===== src/rtl/pwm_peripheral.sv =====
// pwm_peripheral -- 16 user outputs: forced low, held high or driven by a shared 8-bit PWM.
// Rev 1.0
`default_nettype none

module pwm_peripheral #(
  parameter int unsigned PRESCALE   = 13,
  parameter int unsigned PRESCALE_W = 8
) (
  input  logic       clk,
  input  logic       rst,
  input  logic [7:0] en_reg_out_7_0,
  input  logic [7:0] en_reg_out_15_8,
  input  logic [7:0] en_reg_pwm_7_0,
  input  logic [7:0] en_reg_pwm_15_8,
  input  logic [7:0] pwm_duty_cycle,
  output logic [15:0] out,
  output logic       period_start
);

  localparam logic [PRESCALE_W-1:0] PRESC_MAX = PRESCALE_W'(PRESCALE - 1);

  logic [PRESCALE_W-1:0] presc_q, presc_d;
  logic [7:0]            pwm_cnt_q, pwm_cnt_d;
  logic [7:0]            duty_sh_q, duty_sh_d;
  logic [15:0]           out_q, out_d;
  logic                  period_start_q, period_start_d;

  logic [15:0] en_out;
  logic [15:0] en_pwm;
  logic        tick;
  logic        wrap;
  logic        level;

  assign en_out = {en_reg_out_15_8, en_reg_out_7_0};
  assign en_pwm = {en_reg_pwm_15_8, en_reg_pwm_7_0};

  always_comb begin
    tick           = (presc_q == PRESC_MAX);
    wrap           = tick && (pwm_cnt_q == 8'hFF);
    presc_d        = tick ? '0 : presc_q + PRESCALE_W'(1);
    pwm_cnt_d      = tick ? pwm_cnt_q + 8'd1 : pwm_cnt_q;
    // Duty is only sampled at the wrap so a period is never cut short or stretched.
    duty_sh_d      = wrap ? pwm_duty_cycle : duty_sh_q;
    // 0xFF is special-cased to stay high through the wrap clock.
    level          = (duty_sh_q == 8'hFF) || (pwm_cnt_q < duty_sh_q);
    out_d          = en_out & (~en_pwm | {16{level}});
    period_start_d = wrap;
  end

  always_ff @(posedge clk) begin
    if (rst) begin
      presc_q        <= '0;
      pwm_cnt_q      <= '0;
      duty_sh_q      <= '0;
      out_q          <= '0;
      period_start_q <= 1'b0;
    end else begin
      presc_q        <= presc_d;
      pwm_cnt_q      <= pwm_cnt_d;
      duty_sh_q      <= duty_sh_d;
      out_q          <= out_d;
      period_start_q <= period_start_d;
    end
  end

  assign out          = out_q;
  assign period_start = period_start_q;

endmodule

`default_nettype wire


===== config.mk =====
export PLATFORM = ihp-sg13g2
export DESIGN_NAME = pwm_peripheral
export DESIGN_NICKNAME = d
export VERILOG_FILES = /design/src/rtl/pwm_peripheral.sv
export SDC_FILE = /design/constraint.sdc
export NUM_CORES = 1
export LEC_CHECK = 0
export BUFFER_PORTS_ARGS = -buffer_cell sg13g2_buf_2
export CORE_ASPECT_RATIO = 0.8
export CORE_MARGIN = 20
export CORE_UTILIZATION = 40
export CTS_CLUSTER_SIZE = 4
export DETAILED_ROUTE_END_ITERATION = 10
export GPL_ROUTABILITY_DRIVEN = 1
export PLACE_DENSITY = 0.68
export REMOVE_ABC_BUFFERS = 1
export SYNTH_ARGS = -nofsm -noshare
export SYNTH_HDL_FRONTEND = slang
export SYNTH_SLANG_ARGS = --single-unit
export TNS_END_PERCENT = 10

===== constraint.sdc =====
create_clock -name clk -period 1.9 [get_ports clk]
set_input_delay 0.475 -clock clk [delete_from_list [all_inputs] [get_ports clk]]
set_output_delay 0.475 -clock clk [all_outputs]
set_load 0.02 [all_outputs]

==> reports/results.env, run 1 <==
CORE_AREA_SQ_MM=0.00977
WORST-PATH-BUF-INV=1
SYN-CELL-AREA_SQ_MM=0.00408
SKEW_FINAL_NS=0.00642
DP_HPWL_UM=6230
DETAILROUTE.VIA_COUNT=1925
CPPEAKSTAGEDELAY_NS=0.23
SYNTHESIS.INSTANCES=250
CLOCK_TREE_FROM_TRITONCTS='built'
SYNTH_CELL_TYPES=28
FINAL.FILL_COUNT=594
CLKLATENCYLATEPIN_NS=0.23
AVGVIACOUNTPERCELL=5.22
WARNING_COUNT_FROM_THE_YOSYS_RUN=1
GRT_SETUP_UNREPAIRED='false'
CTS_NUM_SINKS=41
IOPINCOUNT=59
WORST_SETUP_PATH_START_KIND='flop'
R2R_END='duty_sh_q[1]'
GRT_ANTENNA_BEFORE_REPAIR=0
WORSTHOLDPATHCELLS=1
MOSTFREQUENTLAYOUTCELL='sg13g2_buf_2'
REMAINING_DRC_ERRORS=0
FINAL.HOLD.WORST_SLACK_NS=0.332
WORST-R2R-CELL-COUNT=7
CTS.HOLD.BUFFERS_ADDED=0
DIEWIDTH_UM=153
GRT_MAX_DEGREE=9
MAX-CAP-VIOLATIONS=0
POST-CTS-SETUP-BUFFER-COUNT=0
DETAILEDPLACE.WORSTSLACK_NS=0.425
WORST_SETUP_PATH_END_KIND='flop'
POWER-PER-CELL-AREA_mW_PER_MM2=330
PATH_DELAY_FAMILY='simple AND/OR/NAND/NOR gates'
WORSTREG2REGSTART='presc_q[4]'
COMB_POWER_SHARE_PCT=5.7
YS_DOMINANT_REG_CELL='sg13g2_dfrbpq_1'
GRT_PASS1_VIAS=1997
GPL.FINAL_WEIGHTED_CONGESTION=0.515
POWER.INTERNAL_mW=1.41
ANTENNA_VIOLATING_NETS_POST_ROUTE=0
AREA_GROWTH_PCT=24.3
WORST-SLEW-PIN-TRANSITION_NS=0.279
CTS-RESIZED-GATES=0
NUM_ANTENNA_CELLS=0
CTSLONGESTPATHBUFFERS=2
SLEW_VIOL_FINAL=0
SYNTH_TOP_CELL_AREA_SHARE_PCT=49.3
NUM_TAP_CELLS=0
RRSETUPSLACK_NS=0.42
TIMING.HOLD.WORST.START='presc_q[0]'
TIMING.FINAL.CRIT_PERIOD_NS=1.48
CP.REQUIRED_NS=2.01
CTS_HTREE_LEVELS=3
WL_UM=7820
CLOCKROOTBUFFER='sg13g2_buf_4'
DETAIL_ROUTE.WL_PER_CELL_UM=21.2
POST_ROUTE_CELLS_DRIVE_ABOVE_1_SHARE_PCT=19.0
POSTSYNTHREGISTERBITS=41
DRT_ITER0_MARKERS=113
OVERFLOW=0
WORST-SETUP-PATH-TYPE='flop to flop'
NUMCTSBUFFERS=9
SYNTHTOPCELLSBYAREA='sg13g2_dfrbpq_1, sg13g2_nand3_1, sg13g2_nand3b_1'
ROWS=23
CLOCK_PIN_SLEW_REPORTED_FOR_THE_WORST_SETUP_AND_HOLD_PATHS_AFTER_CLOCK_TREE_SYNTHESIS_NS=0.04
FINALNETCOUNT=406
WORSTHOLDPATHTYPE='flop to flop'
START_UTIL_PCT=41.7
SETUP_VIOL_COUNT_FINAL=0
SEQ_POWER_SHARE_PCT=71.2
GRT_FIRST_PASS_WIRELENGTH_UM=12400
DIE_HEIGHT_UM=130
ACHIEVABLE-FREQUENCY_MHz=674
SYN-MEAN-INSTANCE-AREA_SQ_UM=16.3
P_SW_mW=0.259
CLK_PWR_SHARE_PCT=23.1
POST-ROUTE-WORST-SETUP-SLACK_NS=0.416
SYNTHDOMINANTAREACELLTYPE='sg13g2_dfrbpq_1'
HOLD_VIOL_FINAL=0
MOSTFREQUENTLAYOUTCELLS='sg13g2_buf_2, sg13g2_dfrbpq_1, sg13g2_tiehi'
FIRSTDRTPASSITERS=4
CRITICAL_PATH.SLOWEST_CELL='sg13g2_or4_1'
CELLLEAKAGEPOWER_nW=309
WHS_ENDPOINT='presc_q[0]'
CRITICAL_PATH_ARRIVAL_NS=1.59
TOTALPOWERFINAL_mW=1.67
FINAL_MIN_PERIOD_OVER_CLOCK_PERIOD_PCT=78.1
PLACED_AREA_SQ_MM=0.00490
GR-USAGE-ALL-LAYERS_PCT=5.49
POWER.IR.VDD_WORST_V=0.00449
CELL_CHAIN_OF_THE_CRITICAL_PATH='or4_1, nor4_2, and2_2, nand4_1, buf_1, mux2_1, nor2b_1'
SUM_NEG_SETUP_SLACK_NS=0
YS_SEQ_AREA_SHARE_PCT=49.3
POSTLAYOUTCELLAREA_SQ_MM=0.00507
TIMING.MAX_SLEW.REL_SLACK_PCT=88.9
RUN_STATUS='completed'
DIEAREA_SQ_MM=0.0199
POWER.SWITCHING_FRACTION_PCT=15.5
IO_BUFFERS=58
FANOUT_VIOLATIONS=0
CRIT_PATH_MAX_FANOUT=8
==> cells by family (layout without fill, tap and decap cells) <==
kind of cell | Yosys count | count (layout) | synth area share (%)
compound gates | 27 | 27 | 6.28
xor+xnor | 15 | 15 | 5.34
buf+inv | 36 | 115 | 6.23
flops | 41 | 41 | 49.3
mux | 8 | 8 | 3.56
other cells | 1 | 41 | 0.178
simple gates | 122 | 122 | 29.1
==> cells in the mapped netlist, types with 7 or more instances <==
master / instances
sg13g2_nand3_1: 23
sg13g2_nand3b_1: 16
sg13g2_a21oi_1: 20
sg13g2_xnor2_1: 7
sg13g2_and2_1: 16
sg13g2_nand2_1: 7
sg13g2_buf_1: 12
sg13g2_dfrbpq_1: 41
sg13g2_inv_1: 21
sg13g2_nor2_1: 17
sg13g2_nor4_1: 16
sg13g2_mux2_1: 8
sg13g2_xor2_1: 8
sg13g2_nor2b_1: 13
==> how the worst max path moves through the flow <==
stage	start	to	slack (ns)	depth (start not counted)
after CTS	presc_q[4]	duty_sh_q[1]	0.39	7
after floorplan	presc_q[4]	duty_sh_q[7]	0.30	6
after global placement	presc_q[4]	duty_sh_q[2]	0.49	7
after detailed placement	presc_q[4]	duty_sh_q[0]	0.42	7
after global routing	presc_q[4]	duty_sh_q[1]	0.32	7
final	presc_q[4]	duty_sh_q[1]	0.42	7
==> sequential cells by signal, summed over array words and instances, names as in the netlist <==
| signal | cells |
|---|---|
| out | 16 |
| duty_sh_q | 8 |
| presc_q | 8 |
| pwm_cnt_q | 8 |
| period_start | 1 |
==> through the flow <==
| step | instances | util [%] |
|---|---|---|
| floorplan | 275 | - |
| global placement | 353 | 50.1 |
| detailed placement | 353 | 50.1 |
| CTS | 369 | 51.9 |
| global route | 369 | 51.9 |
| finish | 369 | 51.9 |
==> per-layer routing <==
metal / wire length, um / global-route usage (%) / vias up / share of wire [%]
Metal5: 0 / 0 / - / 0
Metal3: 3470 / 9.01 / 26 / 44
Metal1: - / - / 1072 / -
Metal2: 4250 / 13.5 / 827 / 54
Metal4: 99 / 0 / 0 / 1.3
==> area by class of cell <==
class	count	area, sq um	area share [%]
Sequential cell	41	2010	39.6
Multi-Input combinational cell	172	1810	35.6
Timing Repair Buffer	78	671	13.3
Tie cell	41	298	5.87
Clock buffer	9	131	2.58
Inverter	21	114	2.26
Clock inverter	7	38.1	0.752
==> power groups by stage <==
stage	Clock, mW	Sequential [mW]	Combinational (mW)
after global placement	0	1.21	0.0935
after CTS	0.403	1.19	0.0958
after floorplan	0	1.21	0.0311
after detailed placement	0	1.21	0.0951
after global routing	0.436	1.19	0.107
final	0.386	1.19	0.0961
Note: power is estimated with default switching activity, not from simulation.
==> inputs of run 2 (changes only) <==
--- a/config.mk
+++ b/config.mk
@@ -5,6 +5,7 @@
 export SDC_FILE = /design/constraint.sdc
 export NUM_CORES = 1
 export LEC_CHECK = 0
+export ABC_AREA = 1
 export BUFFER_PORTS_ARGS = -buffer_cell sg13g2_buf_2
 export CORE_ASPECT_RATIO = 0.8
 export CORE_MARGIN = 20
@@ -12,7 +13,7 @@
 export CTS_CLUSTER_SIZE = 4
 export DETAILED_ROUTE_END_ITERATION = 10
 export GPL_ROUTABILITY_DRIVEN = 1
-export PLACE_DENSITY = 0.68
+export PLACE_DENSITY = 0.72
 export REMOVE_ABC_BUFFERS = 1
 export SYNTH_ARGS = -nofsm -noshare
 export SYNTH_HDL_FRONTEND = slang
==> constraint.sdc (replaced) <==
create_clock -name clk -period 1.2 [get_ports clk]
set_input_delay 0.3 -clock clk [delete_from_list [all_inputs] [get_ports clk]]
set_output_delay 0.3 -clock clk [all_outputs]
set_load 0.02 [all_outputs]
==> run 2 against run 1 <==
Wire length decreased by 15%. Synthesized area is 15% lower. Critical path type unchanged. Register-to-register slack worse by 0.35 ns.
==> reports/results.env, run 2 <==
DRT_ITER0_MARKERS=52
OVERFLOW=0
WORSTHOLDPATHTYPE='primary input to flop'
IO_BUFFERS=58
POST-ROUTE-WORST-SETUP-SLACK_NS=0.0685
SYNTHESIS.INSTANCES=218
FINAL.HOLD.WORST_SLACK_NS=0.199
WORST-SETUP-PATH-TYPE='flop to flop'
CTS_NUM_SINKS=41
DP_HPWL_UM=5470
GPL.FINAL_WEIGHTED_CONGESTION=0.488
ACHIEVABLE-FREQUENCY_MHz=884
MOSTFREQUENTLAYOUTCELL='sg13g2_buf_2'
CELLLEAKAGEPOWER_nW=243
DETAILEDPLACE.WORSTSLACK_NS=0.0415
SLEW_VIOL_FINAL=0
YS_SEQ_AREA_SHARE_PCT=57.8
CLOCK_PIN_SLEW_REPORTED_FOR_THE_WORST_SETUP_AND_HOLD_PATHS_AFTER_CLOCK_TREE_SYNTHESIS_NS=0.04
GRT_MAX_DEGREE=9
WARNING_COUNT_FROM_THE_YOSYS_RUN=1
DETAILROUTE.VIA_COUNT=1593
REMAINING_DRC_ERRORS=0
LARGEST_REG_FLOPS=16
FINAL_MIN_PERIOD_OVER_CLOCK_PERIOD_PCT=94.3
SYN-CELL-AREA_SQ_MM=0.00347
DIE_HEIGHT_UM=123
GRT_ANTENNA_BEFORE_REPAIR=0
SYNTHDOMINANTAREACELLTYPE='sg13g2_dfrbpq_1'
CRIT_PATH_MAX_FANOUT=5
PATH_DELAY_FAMILY='simple AND/OR/NAND/NOR gates'
TIMING.MAX_SLEW.REL_SLACK_PCT=93.6
SYNTH_COMMON_CELLS='sg13g2_nor2_1, sg13g2_dfrbpq_1, sg13g2_nand2_1'
HOLD_VIOL_FINAL=0
DIEAREA_SQ_MM=0.0178
CLKLATENCYLATEPIN_NS=0.23
SYNTH_CELL_TYPES=24
START_UTIL_PCT=42.2
PLACED_AREA_SQ_MM=0.00429
SYNTH_TOP_CELL_AREA_SHARE_PCT=57.8
WORST-PATH-BUF-INV=2
UTILIZATION_PCT=54.5
WL_UM=6640
CORE_AREA_SQ_MM=0.00823
SYNTHTOPCELLSBYAREA='sg13g2_dfrbpq_1, sg13g2_nor2_1, sg13g2_nand2_1'
CELL_CHAIN_OF_THE_CRITICAL_PATH='nor2_2, nand3_1, nor2_2, inv_4, nor3_2, and2_1, buf_2, nor2_1, nor2_1'
AVGVIACOUNTPERCELL=4.71
YS_DOMINANT_REG_CELL='sg13g2_dfrbpq_1'
FINAL.FILL_COUNT=509
FIRSTDRTPASSITERS=4
CRITICAL_PATH.SLOWEST_CELL='sg13g2_dfrbpq_1'
SYNTH_COMB_AREA_LEADER='simple AND/OR/NAND/NOR gates'
SKEW_FINAL_NS=0.00243
TIMING.FINAL.CRIT_PERIOD_NS=1.13
CRITICAL_PATH_ARRIVAL_NS=1.24
IOPINCOUNT=59
POSTSYNTHREGISTERBITS=41
WORST-SLEW-PIN-TRANSITION_NS=0.161
POWER-PER-CELL-AREA_mW_PER_MM2=584
WORST_SETUP_PATH_END_KIND='flop'
GRT_SETUP_UNREPAIRED='true'
MOSTFREQUENTLAYOUTCELLS='sg13g2_buf_2, sg13g2_nor2_1, sg13g2_nand2_1, sg13g2_tiehi, sg13g2_dfrbpq_1'
ROWS=21
CLOCKROOTBUFFER='sg13g2_buf_4'
DIEWIDTH_UM=144
WORST_SETUP_PATH_START_KIND='flop'
RUN_STATUS='completed'
RRSETUPSLACK_NS=0.07
SYNTH.AREA.MUX_SHARE_PCT=0
POSTLAYOUTCELLAREA_SQ_MM=0.00449
GRT_PASS1_VIAS=1693
FINALNETCOUNT=375
POWER.IR.VDD_WORST_V=0.00749
MAX-CAP-VIOLATIONS=0
DETAIL_ROUTE.WL_PER_CELL_UM=19.6
SYN-MEAN-INSTANCE-AREA_SQ_UM=15.9
CTS_HTREE_LEVELS=3
NUMCTSBUFFERS=9
POST_ROUTE_CELLS_DRIVE_ABOVE_1_SHARE_PCT=24.0
ANTENNA_VIOLATING_NETS_POST_ROUTE=0
FANOUT_VIOLATIONS=0
GR-USAGE-ALL-LAYERS_PCT=5.32
CLOCK_TREE_FROM_TRITONCTS='built'
GRT_FIRST_PASS_WIRELENGTH_UM=10400
NUM_ANTENNA_CELLS=0
SYNTHSIMPLEGATEAREAFRAC_PCT=29.9
SYNTH_XOR_AREA_SHARE_PCT=0.418
AREA_GROWTH_PCT=29.2
CP.REQUIRED_NS=1.30
CPPEAKSTAGEDELAY_NS=0.20
SETUP_VIOL_COUNT_FINAL=0
SYNTHMOSTINSTANTIATEDCELL='sg13g2_nor2_1'
NUM_TAP_CELLS=0
TOTALPOWERFINAL_mW=2.62
SYNTH-COMPOUND-AREA-SHARE_PCT=6.11
CTSLONGESTPATHBUFFERS=2
run 2: cell types whose count changed after synthesis, sizes merged, moves of 8 or more:
| cell | previous run | this run |
|---|---|---|
| nand2 | 7 | 43 |
| nor2 | 17 | 44 |
| nand3 | 23 | 2 |
| nor3 | 1 | 18 |
| nor4 | 17 | 0 |
| and2 | 17 | 3 |
| nor2b | 13 | 3 |
| buf | 15 | 7 |
| mux2 | 8 | 0 |
| nand3b | 16 | 8 |
run 2: final timing paths:
kind                                    startpoint            to  cells past startpoint
worst max-delay path                    presc_q[0]  duty_sh_q[5]                      9
worst min-delay path            en_reg_pwm_15_8[6]       out[14]                      2
worst max register to register          presc_q[0]  duty_sh_q[5]                      9
worst min register to register          presc_q[0]    presc_q[0]                      1
run 2: area by class of cell:
cell class / instances / area [sq um] / share of cell area, %
sequential: 41 / 2010 / 44.8
multi-input combinational: 149 / 1270 / 28.2
timing repair buffer: 71 / 630 / 14.0
tie: 41 / 298 / 6.63
clock buffer: 9 / 131 / 2.91
inverter: 20 / 114 / 2.55
clock inverter: 7 / 38.1 / 0.849
run 2: cells by family after synthesis:
logic type,after synthesis
compound gates,23
xor+xnor,1
buf+inv,27
flops,41
other cells,1
simple gates,125
run 2: metal layers:
| layer | vias up | global-route usage, % | wire (um) |
|---|---|---|---|
| Metal5 | - | 0 | 0 |
| Metal4 | 0 | 0 | 21 |
| Metal3 | 8 | 7.78 | 2610 |
| Metal2 | 665 | 14.4 | 4010 |
| Metal1 | 920 | - | - |
run 2: where the power goes:
part	internal [mW]	switching, mW
clock	0.293	0.317
sequential	1.88	0.00599
combinational	0.0612	0.0684
total	2.23	0.391
run 2: through the flow:
stage	std cells	setup TNS [ns]
final	338	0
after global routing	338	-0.0225
after CTS	336	0
after detailed placement	320	0
after global placement	320	0
after floorplan	251	0
run 2: what timing repair did:
action                     4_1_cts  5_1_grt
setup buffers                    0        2
setup endpoints to repair        0       17
hold buffers                     0        0
resized for setup                0        8
==> inputs of run 3 (changes only) <==
--- a/config.mk
+++ b/config.mk
@@ -13,7 +13,7 @@
 export CTS_CLUSTER_SIZE = 4
 export DETAILED_ROUTE_END_ITERATION = 10
 export GPL_ROUTABILITY_DRIVEN = 1
-export PLACE_DENSITY = 0.72
+export PLACE_DENSITY = 0.69
 export REMOVE_ABC_BUFFERS = 1
 export SYNTH_ARGS = -nofsm -noshare
 export SYNTH_HDL_FRONTEND = slang
==> constraint.sdc (replaced) <==
create_clock -name clk -period 1.08 [get_ports clk]
set_input_delay 0.27 -clock clk [delete_from_list [all_inputs] [get_ports clk]]
set_output_delay 0.27 -clock clk [all_outputs]
set_load 0.02 [all_outputs]
==> run 3 against run 2 <==
The run now ends with negative setup slack unresolved. Sequential share of layout area is 1.2 points lower. Non-clock buffer count is 8 higher. Die area stayed put. Utilization is 1.9 points higher. Register-to-register slack worse by 0.08 ns. Worst setup slack worse by 0.083 ns. Count of clock-buffer cells in the layout stayed put. Largest cell class unchanged. Combinational power is 12% higher. Clock skew is 0.0011 ns higher.
==> reports/results.env, run 3 (same netlist as run 2, synthesis figures left out) <==
RUN_STATUS='complete, but fails checks'
FAILED_CHECKS='negative setup slack'
WORSTREG2REGSTART='presc_q[0]'
CRITICAL_PATH_ARRIVAL_NS=1.20
DIEAREA_SQ_MM=0.0178
WORST-SLEW-PIN-TRANSITION_NS=0.154
START_UTIL_PCT=42.2
CLOCK_PIN_SLEW_REPORTED_FOR_THE_WORST_SETUP_AND_HOLD_PATHS_AFTER_CLOCK_TREE_SYNTHESIS_NS=0.04
ROWS=21
GRT_PASS1_VIAS=1639
DIE_HEIGHT_UM=123
CELLLEAKAGEPOWER_nW=242
CPPEAKSTAGEDELAY_NS=0.20
GR-USAGE-ALL-LAYERS_PCT=5.08
IOPINCOUNT=59
WORST-R2R-CELL-COUNT=9
SLEW_VIOL_FINAL=0
NUMCTSBUFFERS=9
FANOUT_VIOLATIONS=0
FIRSTDRTPASSITERS=4
WL_UM=6500
OVERFLOW=0
CRITICAL_PATH.SLOWEST_CELL='sg13g2_dfrbpq_2'
WORST_SETUP_PATH_END_KIND='flop'
PLACED_AREA_SQ_MM=0.00436
INSTANCES_NO_FILL=346
IO_BUFFERS=58
FINAL.FILL_COUNT=478
POST_ROUTE_CELLS_DRIVE_ABOVE_1_SHARE_PCT=30.1
CRIT_PATH_MAX_FANOUT=5
DETAIL_ROUTE.WL_PER_CELL_UM=18.8
POST-ROUTE-WORST-SETUP-SLACK_NS=-0.0146
SKEW_FINAL_NS=0.00357
FINAL.HOLD.WORST_SLACK_NS=0.178
REMAINING_DRC_ERRORS=0
ACHIEVABLE-FREQUENCY_MHz=914
DR.MAX_LAYER_USED='Metal4'
WORST_SETUP_PATH_ENDPOINT='duty_sh_q[4]'
GRT_ANTENNA_BEFORE_REPAIR=0
WORSTHOLDPATHTYPE='primary input to flop'
WORST_SETUP_PATH_START_KIND='flop'
DETAILEDPLACE.WORSTSLACK_NS=-0.0318
TOTALPOWERFINAL_mW=2.90
AVGVIACOUNTPERCELL=4.60
GRT_SETUP_UNREPAIRED='true'
MAX-CAP-VIOLATIONS=0
ANTENNA_VIOLATING_NETS_POST_ROUTE=0
CLKLATENCYLATEPIN_NS=0.22
TIMING.FINAL.CRIT_PERIOD_NS=1.09
SUM_NEG_SETUP_SLACK_NS=-0.0276
DP_HPWL_UM=5280
CTS_HTREE_LEVELS=3
LARGEST_REG_FLOPS=16
FINALNETCOUNT=383
TIMING.MAX_SLEW.REL_SLACK_PCT=93.9
GRT_MAX_DEGREE=9
DIEWIDTH_UM=144
SETUP_VIOL_COUNT_FINAL=5
NUM_ANTENNA_CELLS=0
POWER.IR.VDD_WORST_V=0.00684
CTS.HOLD.BUFFERS_ADDED=0
CLOCK_TREE_FROM_TRITONCTS='built'
UTILIZATION_PCT=56.4
CLOCKROOTBUFFER='sg13g2_buf_4'
POSTLAYOUTCELLAREA_SQ_MM=0.00464
GRT_FIRST_PASS_WIRELENGTH_UM=10000
AREA_GROWTH_PCT=33.6
POWER-PER-CELL-AREA_mW_PER_MM2=625
CTS_NUM_SINKS=41
DETAILROUTE.VIA_COUNT=1591
CP.REQUIRED_NS=1.18
GPL.FINAL_WEIGHTED_CONGESTION=0.505
WL_METAL2_UM=3830
NUM_TAP_CELLS=0
FINAL_MIN_PERIOD_OVER_CLOCK_PERIOD_PCT=101
CRITICAL_PATH.STARTPOINT='presc_q[0]'
WORST-SETUP-PATH-TYPE='flop to flop'
WL_METAL4_UM=37
MOSTFREQUENTLAYOUTCELL='sg13g2_buf_2'
MOSTFREQUENTLAYOUTCELLS='sg13g2_buf_2, sg13g2_nand2_1, sg13g2_tiehi'
CTSLONGESTPATHBUFFERS=2
DRT_ITER0_MARKERS=43
CELL_CHAIN_OF_THE_CRITICAL_PATH='nor2_2, nand3_1, nor2_2, inv_2, nor3_2, and2_2, buf_8, nor2_1, nor2_1'
PLACE_INST=327
CORE_AREA_SQ_MM=0.00823
HOLD_VIOL_FINAL=0
R2R_END='duty_sh_q[4]'
RRSETUPSLACK_NS=-0.01
ROUTE.METAL3.WL_UM=2630
[run 3: cell types whose count changed in the layout (fill, tap and decap cells not counted), sizes merged]
cell / previous run / this run
buf: 80 / 88
[run 3: worst max-delay path: cells and delay by family (launching register included)]
| family | cells | cell delay [ns] |
|---|---|---|
| AND/OR/NAND/NOR | 7 | 0.63 |
| buffers and inverters | 2 | 0.14 |
| flip-flops | 1 | 0.20 |
[run 3: metal layers]
layer	global-route usage (%)	vias up
Metal3	7.63	6
Metal1	-	935
Metal5	0	-
Metal4	0	0
Metal2	13.5	650
[run 3: how the worst min path moves through the flow]
stage	startpoint	cells past startpoint	endpoint	slack [ns]
3_3_place_gp	presc_q[0]	1	presc_q[0]	0.27
6_report	en_reg_pwm_7_0[6]	2	out[6]	0.18
5_1_grt	en_reg_pwm_7_0[6]	2	out[6]	0.15
4_1_cts	en_reg_pwm_15_8[7]	2	out[15]	0.16
3_5_place_dp	presc_q[0]	1	presc_q[0]	0.28
2_1_floorplan	presc_q[0]	1	presc_q[0]	0.26
[run 3: cell type report]
cell class              instances  area [sq um]  area share, %
multi-input cells             149          1310           28.1
clock buffers                   9           131           2.81
clock inverters                 7          38.1          0.821
tie cells                      41           298           6.41
inverters                      20           111           2.38
flip-flops and latches         41          2030           43.6
repair buffers                 79           733           15.8
[run 3: what timing repair did]
action,in CTS,in global routing
resized for setup,5,22
pin swaps,2,10
endpoints found under the setup margin,9,26
setup buffers,2,1
[run 3: report_power, final]
group | total [mW] | internal, mW | switching, mW
registers | 2.09 | 2.09 | 0.00688
clock network | 0.663 | 0.325 | 0.338
logic | 0.145 | 0.0688 | 0.0765
total | 2.90 | 2.48 | 0.421
